File: src/rtl/alu_seq_pkg.sv
// Shared definitions for the ALU micro-sequencer: command/ALUK/state encodings,
// operand-select codes and per-command step counts.
package alu_seq_pkg;

  typedef enum logic [2:0] {
    CMD_ADD  = 3'b000,
    CMD_AND  = 3'b001,
    CMD_NOT  = 3'b010,
    CMD_PASS = 3'b011,
    CMD_SUB  = 3'b100,
    CMD_NEG  = 3'b101,
    CMD_MUL  = 3'b110,
    CMD_OR   = 3'b111
  } cmd_t;

  typedef enum logic [1:0] {
    ALUK_ADD  = 2'b00,
    ALUK_AND  = 2'b01,
    ALUK_NOT  = 2'b10,
    ALUK_PASS = 2'b11
  } aluk_t;

  typedef enum logic [1:0] {
    ST_IDLE = 2'b00,
    ST_EXEC = 2'b01,
    ST_DONE = 2'b10
  } state_t;

  typedef enum logic [1:0] {
    OPA_A = 2'b00,
    OPA_B = 2'b01,
    OPA_T = 2'b10
  } opa_sel_t;

  typedef enum logic [2:0] {
    OPB_ZERO = 3'b000,
    OPB_A    = 3'b001,
    OPB_B    = 3'b010,
    OPB_T    = 3'b011,
    OPB_T2   = 3'b100,
    OPB_ONE  = 3'b101
  } opb_sel_t;

  typedef enum logic {
    DST_T  = 1'b0,
    DST_T2 = 1'b1
  } dst_t;

  localparam int unsigned STEPS_BASIC = 1;
  localparam int unsigned STEPS_NEG   = 2;
  localparam int unsigned STEPS_SUB   = 3;
  localparam int unsigned STEPS_OR    = 4;

  function automatic int unsigned steps_for(cmd_t c, int unsigned width);
    case (c)
      CMD_NEG: return STEPS_NEG;
      CMD_SUB: return STEPS_SUB;
      CMD_OR:  return STEPS_OR;
      CMD_MUL: return 2 * width;
      default: return STEPS_BASIC;
    endcase
  endfunction

endpackage

File: src/rtl/alu_step_rom.sv
// Combinational step table: (cmd, step, multiplier bit) -> ALU operand selects,
// function, destination temp and last-step flag.
module alu_step_rom
  import alu_seq_pkg::*;
#(
  parameter int unsigned WIDTH = 16,
  parameter int unsigned CNT_W = 6
) (
  input  cmd_t             cmd,
  input  logic [CNT_W-1:0] step,
  input  logic             bbit,
  output opa_sel_t         opa_sel,
  output opb_sel_t         opb_sel,
  output aluk_t            aluk,
  output dst_t             dst,
  output logic             last
);

  always_comb begin
    opa_sel = OPA_A;
    opb_sel = OPB_ZERO;
    aluk    = ALUK_PASS;
    dst     = DST_T;
    last    = (step == CNT_W'(steps_for(cmd, WIDTH) - 1));
    case (cmd)
      CMD_NEG: begin
        if (step == '0) begin
          aluk = ALUK_NOT;
        end else begin
          opa_sel = OPA_T;
          opb_sel = OPB_ONE;
          aluk    = ALUK_ADD;
        end
      end
      CMD_SUB: begin
        if (step == '0) begin
          opa_sel = OPA_B;
          aluk    = ALUK_NOT;
        end else if (step == CNT_W'(1)) begin
          opa_sel = OPA_T;
          opb_sel = OPB_ONE;
          aluk    = ALUK_ADD;
        end else begin
          opb_sel = OPB_T;
          aluk    = ALUK_ADD;
        end
      end
      // De Morgan: A|B = ~(~A & ~B), second inverse parked in T2
      CMD_OR: begin
        if (step == '0) begin
          aluk = ALUK_NOT;
        end else if (step == CNT_W'(1)) begin
          opa_sel = OPA_B;
          aluk    = ALUK_NOT;
          dst     = DST_T2;
        end else if (step == CNT_W'(2)) begin
          opa_sel = OPA_T;
          opb_sel = OPB_T2;
          aluk    = ALUK_AND;
        end else begin
          opa_sel = OPA_T;
          aluk    = ALUK_NOT;
        end
      end
      // Shift-and-add, MSB first: even steps double, odd steps conditionally add A
      CMD_MUL: begin
        opa_sel = OPA_T;
        if (!step[0]) begin
          opb_sel = OPB_T;
          aluk    = ALUK_ADD;
        end else if (bbit) begin
          opb_sel = OPB_A;
          aluk    = ALUK_ADD;
        end
      end
      default: begin
        opb_sel = OPB_B;
        aluk    = aluk_t'(cmd[1:0]);
      end
    endcase
  end

endmodule

File: src/rtl/alu_microseq.sv
// Multi-cycle sequencer driving an external 4-function ALU to build SUB, NEG,
// OR and MUL, with valid/ready command and result handshakes.
module alu_microseq
  import alu_seq_pkg::*;
#(
  parameter int unsigned WIDTH = 16,
  parameter int unsigned CNT_W = 6
) (
  input  logic             clk,
  input  logic             reset,
  input  logic             req_valid,
  output logic             req_ready,
  input  logic [2:0]       req_cmd,
  input  logic [WIDTH-1:0] req_a,
  input  logic [WIDTH-1:0] req_b,
  output logic             res_valid,
  input  logic             res_ready,
  output logic [WIDTH-1:0] res_data,
  output logic [2:0]       res_nzp,
  output logic             busy,
  output logic [WIDTH-1:0] alu_opa,
  output logic [WIDTH-1:0] alu_opb,
  output logic [1:0]       alu_aluk,
  input  logic [WIDTH-1:0] alu_out
);

  state_t           state, next_state;
  cmd_t             cmd_q;
  logic [WIDTH-1:0] a_q, b_q, t_q, t2_q;
  logic [CNT_W-1:0] step_q;
  logic [CNT_W-2:0] bidx;
  logic             bbit;
  opa_sel_t         opa_sel;
  opb_sel_t         opb_sel;
  aluk_t            rom_aluk;
  dst_t             dst;
  logic             last;
  logic [WIDTH-1:0] opa_val, opb_val;

  function automatic logic [2:0] cc_of(logic [WIDTH-1:0] v);
    if (v[WIDTH-1]) return 3'b100;
    else if (v == '0) return 3'b010;
    else return 3'b001;
  endfunction

  // Each multiplier bit spans two steps, MSB first
  assign bidx = (CNT_W-1)'(WIDTH-1) - step_q[CNT_W-1:1];
  assign bbit = b_q[bidx];

  alu_step_rom #(.WIDTH(WIDTH), .CNT_W(CNT_W)) u_rom (
    .cmd     (cmd_q),
    .step    (step_q),
    .bbit    (bbit),
    .opa_sel (opa_sel),
    .opb_sel (opb_sel),
    .aluk    (rom_aluk),
    .dst     (dst),
    .last    (last)
  );

  always_ff @(posedge clk) begin
    if (reset) state <= ST_IDLE;
    else       state <= next_state;
  end

  always_comb begin
    next_state = state;
    case (state)
      ST_IDLE: if (req_valid) next_state = ST_EXEC;
      ST_EXEC: if (last)      next_state = ST_DONE;
      ST_DONE: if (res_ready) next_state = ST_IDLE;
      default: next_state = ST_IDLE;
    endcase
  end

  always_comb begin
    case (opa_sel)
      OPA_A:   opa_val = a_q;
      OPA_B:   opa_val = b_q;
      OPA_T:   opa_val = t_q;
      default: opa_val = '0;
    endcase
    case (opb_sel)
      OPB_A:   opb_val = a_q;
      OPB_B:   opb_val = b_q;
      OPB_T:   opb_val = t_q;
      OPB_T2:  opb_val = t2_q;
      OPB_ONE: opb_val = WIDTH'(1);
      default: opb_val = '0;
    endcase
  end

  always_comb begin
    req_ready = (state == ST_IDLE);
    res_valid = (state == ST_DONE);
    busy      = (state != ST_IDLE);
    alu_aluk  = ALUK_PASS;
    alu_opa   = '0;
    alu_opb   = '0;
    if (state == ST_EXEC) begin
      alu_aluk = rom_aluk;
      alu_opa  = opa_val;
      alu_opb  = opb_val;
    end
  end

  always_ff @(posedge clk) begin
    if (reset) begin
      a_q      <= '0;
      b_q      <= '0;
      cmd_q    <= CMD_ADD;
      t_q      <= '0;
      t2_q     <= '0;
      step_q   <= '0;
      res_data <= '0;
      res_nzp  <= '0;
    end else begin
      case (state)
        ST_IDLE: begin
          if (req_valid) begin
            a_q    <= req_a;
            b_q    <= req_b;
            cmd_q  <= cmd_t'(req_cmd);
            t_q    <= '0;
            t2_q   <= '0;
            step_q <= '0;
          end
        end
        ST_EXEC: begin
          step_q <= step_q + CNT_W'(1);
          if (dst == DST_T2) t2_q <= alu_out;
          else               t_q  <= alu_out;
          if (last) begin
            res_data <= alu_out;
            res_nzp  <= cc_of(alu_out);
          end
        end
        default: ;
      endcase
    end
  end

endmodule

File: config.mk
export PLATFORM = asap7
export DESIGN_NAME = alu_microseq
export DESIGN_NICKNAME = d
export VERILOG_FILES = /design/src/rtl/alu_seq_pkg.sv /design/src/rtl/alu_step_rom.sv /design/src/rtl/alu_microseq.sv
export SDC_FILE = /design/constraint.sdc
export NUM_CORES = 1
export LEC_CHECK = 0
export BUFFER_PORTS_ARGS = -buffer_cell BUFx2_ASAP7_75t_R
export CAP_MARGIN = 25
export CORE_ASPECT_RATIO = 0.6
export CORE_MARGIN = 1
export CORE_UTILIZATION = 50
export CORNER = WC
export CTS_CLUSTER_SIZE = 40
export DETAILED_ROUTE_END_ITERATION = 6
export MAX_ROUTING_LAYER = M5
export PLACE_DENSITY = 0.85
export SLEW_MARGIN = 20
export SYNTH_ARGS = -nofsm -noshare
export SYNTH_HDL_FRONTEND = slang
export SYNTH_HIERARCHICAL = 1
export SYNTH_MINIMUM_KEEP_SIZE = 0
export SYNTH_SLANG_ARGS = --single-unit
File: constraint.sdc
# times in ps, capacitances in fF
create_clock -name clk -period 2000 [get_ports clk]
set_input_delay 400 -clock clk [delete_from_list [all_inputs] [get_ports clk]]
set_output_delay 400 -clock clk [all_outputs]
set_load 1 [all_outputs]
* After elaboration in Yosys (flattened, before gate mapping)
Index checks and enable logic that the tools add are counted.
** Word-level totals
- Register bits after elaboration :: 94
- Input bits :: 55
** Cells by class
- Add/subtract/negate cells :: 3
- $lt $le $gt $ge :: 1
- Eq/ne operators :: 21
- Muxes and demuxes :: 46
- Reduce and logical (&&, ||, !) cells :: 13
** Operator list (count)
- 16-bit 2-to-1 mux :: 5
- 16-bit one-hot mux with 5 select lines :: 1
- 16-bit one-hot mux with 2 select lines :: 2
- 16-bit one-hot mux with 3 select lines :: 1
- 2-bit 2-to-1 mux :: 16
- 3-bit 2-to-1 mux :: 8
- 6-bit one-hot mux with 4 select lines :: 1
- 3-bit == test (second input constant) :: 6
- 16-bit logical NOT :: 1
- 2-bit one-hot mux with 3 select lines :: 2
- 3-bit one-hot mux with 4 select lines :: 1
- 6-bit one-hot mux with 2 select lines :: 1
- 3-bit AND reduction :: 3
- 2-bit inequality test (second input constant) :: 4
- 2-bit one-hot mux with 4 select lines :: 1
- 6-bit by 1-bit adder with 6-bit output (second input constant) :: 1
- 3-bit by 2-bit == test with 1-bit output (second input constant) :: 2
- 6-bit by 1-bit == test with 1-bit output (second input constant) :: 1
- 6-bit by 2-bit == test with 1-bit output (second input constant) :: 1
- 6-bit == test :: 1
- 6-bit logical NOT :: 1
- 6-bit 2-to-1 mux :: 1
- 2-bit AND reduction :: 3
- 6-bit by 1-bit subtractor with 6-bit output (second input constant) :: 1
- other kinds (11) :: 19

* Longest topological paths before layout
- Word-level depth :: 9
- Depth in mapped cells :: 15

* Hierarchy
Netlist, hierarchy kept.
** By module, submodules not included
- alu_microseq :: instances 1, cells each 636, area an instance 80.117 um^2, seq. area each 27.119 um^2
- alu_step_rom :: instances 1, cells each 51, area an instance 4.841 um^2, seq. area each 0.000 um^2

* Worst setup path before layout
Ideal clock, no wire load.
- Kind :: register to output
- Start :: register step_q[2]
- End :: output port alu_opb[10]
- Arrival time :: 610.4 ps
- Slack :: 989.6 ps
- Stages on the path, launching flop included :: 16
- Cell sequence :: DFFHQNx1 -> BUFx2 -> INVx1 -> OA211x2 -> OR4x1 -> AND4x1 -> INVx1 -> AO21x1 -> NAND2x1 -> AND3x1 -> INVx1 -> OR3x1 -> BUFx2 -> BUFx2 -> OAI22x1 -> OA21x2
** Between the ends
- Word-level cells in the longest chain between the ends :: 9
** RTL lines
- from (decl) :: line alu_microseq.sv:30 : logic [CNT_W-1:0] step_q;
- from (signal assigned) :: line alu_microseq.sv:130 : step_q <= step_q + CNT_W'(1);
- 4-bit by 5-bit subtractor with 5-bit output * :: line alu_microseq.sv:47 : assign bidx = (CNT_W-1)'(WIDTH-1) - step_q[CNT_W-1:1];
- 1-bit binary-select mux with 4-bit select * :: line alu_microseq.sv:48 : assign bbit = b_q[bidx];
- 1-bit 2-to-1 mux (not written as such) * :: line alu_microseq.sv:48
- named net bbit :: line alu_microseq.sv:32 : logic bbit;
- 1-bit 2-to-1 mux * :: line alu_step_rom.sv:71 : end else if (bbit) begin
- 3-bit 2-to-1 mux * :: line alu_step_rom.sv:68 : if (!step[0]) begin
- 3-bit one-hot mux with 4 select lines * :: line alu_step_rom.sv:25 : case (cmd)
- named net opb_sel[0] :: line alu_microseq.sv:34 : opb_sel_t opb_sel;
- 3-bit == test, or another cell as far along :: line alu_microseq.sv:83 : case (opb_sel)
- 16-bit one-hot mux with 5 select lines * :: line alu_microseq.sv:83
- 16-bit 2-to-1 mux * :: line alu_microseq.sv:100 : if (state == ST_EXEC) begin
- to (decl) :: line alu_microseq.sv:22 : output logic [WIDTH-1:0] alu_opb,
The timed path passes the listed nets; every way through them passes the cells marked *. The select of a mux whose other input is x is not followed.

* Worst setup path in the final report
- Start :: register step_q[1]
- End :: output port alu_opb[0]
The elaborated chain is that of the path after synthesis.

==> summary.txt <==
Pwr
  – Sw Pwr: 0.0000449 W
  – Reg power frac: between 40% and 50%
  – Logic pwr share: 35.3%
  – Clock Power Share: 19.4%
  – Int Pwr: 0.0000830 W
  – Switch share: 34.8%
  – Leakage: about 1100 nW
  – Worst vdd ir: 0.000465 V
  – Cell Pwr Density: ~1500 nW/um2

Global route
  – GRT Util Overall: 12.9%
  – GR Overflow Total: 0
  – Vias in the first global route: between 5000 and 6000
  – Wire length of the first global-routing pass: ~2900 um
  – Largest net degree at the start of global routing: 54

Die
  – Boundary pin count: 111
  – Die area: 228 um2
  – Die Wd: 18.8 um
  – Die height: around 12 um
  – Row Count: 37
  – Initial Util: around half
  – Floorplan Core Area: 168 um2

Worst setup path
  – Crit Path Max Fanout: 20
  – CP Launch Type: flop
  – CP Capture Type: output port
  – Crit path DAT: 876 ps
  – CP Data Required Time: 1600 ps
  – Crit path kind: reg -> out

Logic synthesis
  – Synth warn: 33
  – Yosys reg bits: 93
  – Cells after Synth: just under 700
  – Share of synthesized registers carrying an async set or reset: 0%
  – Post-Syn Area: between 80 and 90 um2
  – Seq/Total Area, Yosys: 31.9%
  – Area share of the largest cell type after synthesis: 31.9%
  – Syn_nets: 742
  – Synth cell types: 36
  – Largest cells by area after synthesis: DFFHQNx1, OA211x2, OAI22x1
  – Main flop type after synthesis: DFFHQNx1
  – Post-synthesis area per instance: 0.124 um2
  – Largest area contributor in the netlist: DFFHQNx1

Finish
  – Fillers: 862
  – Nets: 764
  – Antenna diode count: 0
  – Most common cell after layout, fill and taps aside: BUFx2
  – Area grow syn2layout: 4.50%
  – Core Util, Final: 52.9%
  – Share of cells above drive strength 1: 45.7%
  – Final Cell Area: 88.8 um2
  – Commonest non-fill, non-tap cells in the layout: BUFx2, DFFHQNx1, OA211x2

Clocking
  – Total CTS buffers: 9
  – CTS root buffer: BUFx4
  – Clock Path Buffers: 2
  – H-tree level count: 3
  – CTS tree: done
  – CTS Hold Bufs: 0
  – CTS sink cnt: 93
  – Clock latency on the worst-skew pair: slightly below 100 ps
  – Postcts setup bufs: 0
  – Worst-path clk slew: 46 ps
  – Resized cells post-CTS: 0

Timing
  – RSZ-0062 raised after global routing: no
  – Max frequency: 784 MHz
  – Slew margin rel.: 23.7%
  – Final period util: 63.8%
  – Max Transition Viols Final: 0
  – Least-Margin Pin Slew: 244 ps
  – Worst Clk Skew: 6.26 ps
  – Setup tns final: 0 ps
  – Final Hold Viols: 0
  – Final worst slack: around 720 ps
  – Hold WS: 86.2 ps
  – Tmin final: 1276 ps
  – Setup violations, final: 0

Place
  – Final RePlAce weighted congestion: 0.647
  – Post-DP Area: 85.4 um2
  – Post-DP HPWL: 1410 um
  – Place WS: 780 ps
  – Input/output buffers: 110

Worst hold path
  – Worst hold path class: reg -> reg

Drt
  – DRT iter0 DRCs: 300
  – M3 wire len: approximately 860 um
  – Drt drc: 0
  – M4 Wirelength: approximately 220 um
  – DR vias/cell: 7.90
  – Total Wirelength: 1930 um
  – Drt first pass iters: 4
  – M2 wire length: 784 um
  – Via count: 6224
  – Post-route ant nets: 0
  – Avg WL per Cell: 2.44 um

Flow run
  – MaxCap Viol Count: 0

Status
  – Status: completed
## worst max-delay path: stages, from the launching register on
cell	delay [ps]
DFFHQNx1	187
NAND2x1	29
OA211x2	67
OR4x1	59
AND4x1	30
INVx1	16
AO21x1	37
NAND2x1	17
AND3x1	38
INVx1	27
OR3x1	28
BUFx2	88
OA222x2	87
AOI21x1	18
BUFx2	45
## power by group through the flow
stage	clock network [W]	registers (W)	logic, W
6_report	0.0000250	0.0000585	0.0000456
5_1_grt	0.0000265	0.0000587	0.0000476
4_1_cts	0.0000251	0.0000583	0.0000446
3_5_place_dp	0	0.0000601	0.0000445
3_3_place_gp	0	0.0000602	0.0000442
2_1_floorplan	0	0.0000585	0.0000439
## synthesized netlist by cell type, types with 6 or more instances
| library cell | instances |
|---|---|
| OA21x2 | 43 |
| OR3x1 | 18 |
| BUFx6f | 19 |
| AND3x1 | 7 |
| OA211x2 | 85 |
| OR4x1 | 25 |
| BUFx3 | 11 |
| NOR2x1 | 22 |
| BUFx2 | 80 |
| AOI211x1 | 19 |
| AND2x2 | 26 |
| OAI22x1 | 41 |
| OR2x2 | 17 |
| DFFHQNx1 | 93 |
| AO21x1 | 16 |
| INVx1 | 74 |
| NAND2x1 | 54 |
| AOI21x1 | 6 |
## worst paths after layout
path | startpoint | endpoint | slack, ps | cells past startpoint
worst min register to register | res_nzp[1]$_SDFFE_PP0P_ | res_nzp[1]$_SDFFE_PP0P_ | 86 | 1
worst max register to register | step_q[1]$_SDFFE_PP0P_ | t2_q[4]$_SDFFE_PP0P_ | 1271 | 6
worst min-delay path | res_nzp[1]$_SDFFE_PP0P_ | res_nzp[1]$_SDFFE_PP0P_ | 86 | 1
worst max-delay path | step_q[1]$_SDFFE_PP0P_ | alu_opb[0] | 724 | 14
## per-layer routing
layer	vias up	global-route usage [%]	part of all wire, %
M6	0	-	0
M3	470	18.3	44
M1	2393	-	-
M4	89	3.33	11
M2	3272	24.6	41
M5	0	2.35	3.5
M7	-	-	0
## logic make-up after synthesis
kind of cell	share of synthesized area, %
AO/OA/AOI/OAI	31.5
flip-flops	31.9
XOR/XNOR	0.566
buffers and inverters	16.0
AND/OR/NAND/NOR	20.0
## stage by stage
stage               instances  total power [W]
floorplan                 687         0.000102
global placement          764         0.000104
detailed placement        764         0.000105
CTS                       780         0.000128
global route              788         0.000133
finish                    788         0.000129
## layout make-up
class                   count  area [um2]  share of cell area (%)
clock buffers               9       0.919                    1.03
clock inverters             7        1.28                    1.45
inverters                  75        3.32                    3.74
multi-input cells         404        44.2                    49.8
flip-flops and latches     93        27.1                    30.5
well taps                  74        2.16                    2.43
repair buffers            126        9.74                    11.0
## registers in the layout (all words and copies together), names as in the netlist
name	cells
t_q	16
cmd_q	3
step_q	6
res_nzp	2
res_data	16
a_q	16
b_q	16
t2_q	16
state	2
Note: power is estimated with default switching activity, not from simulation.
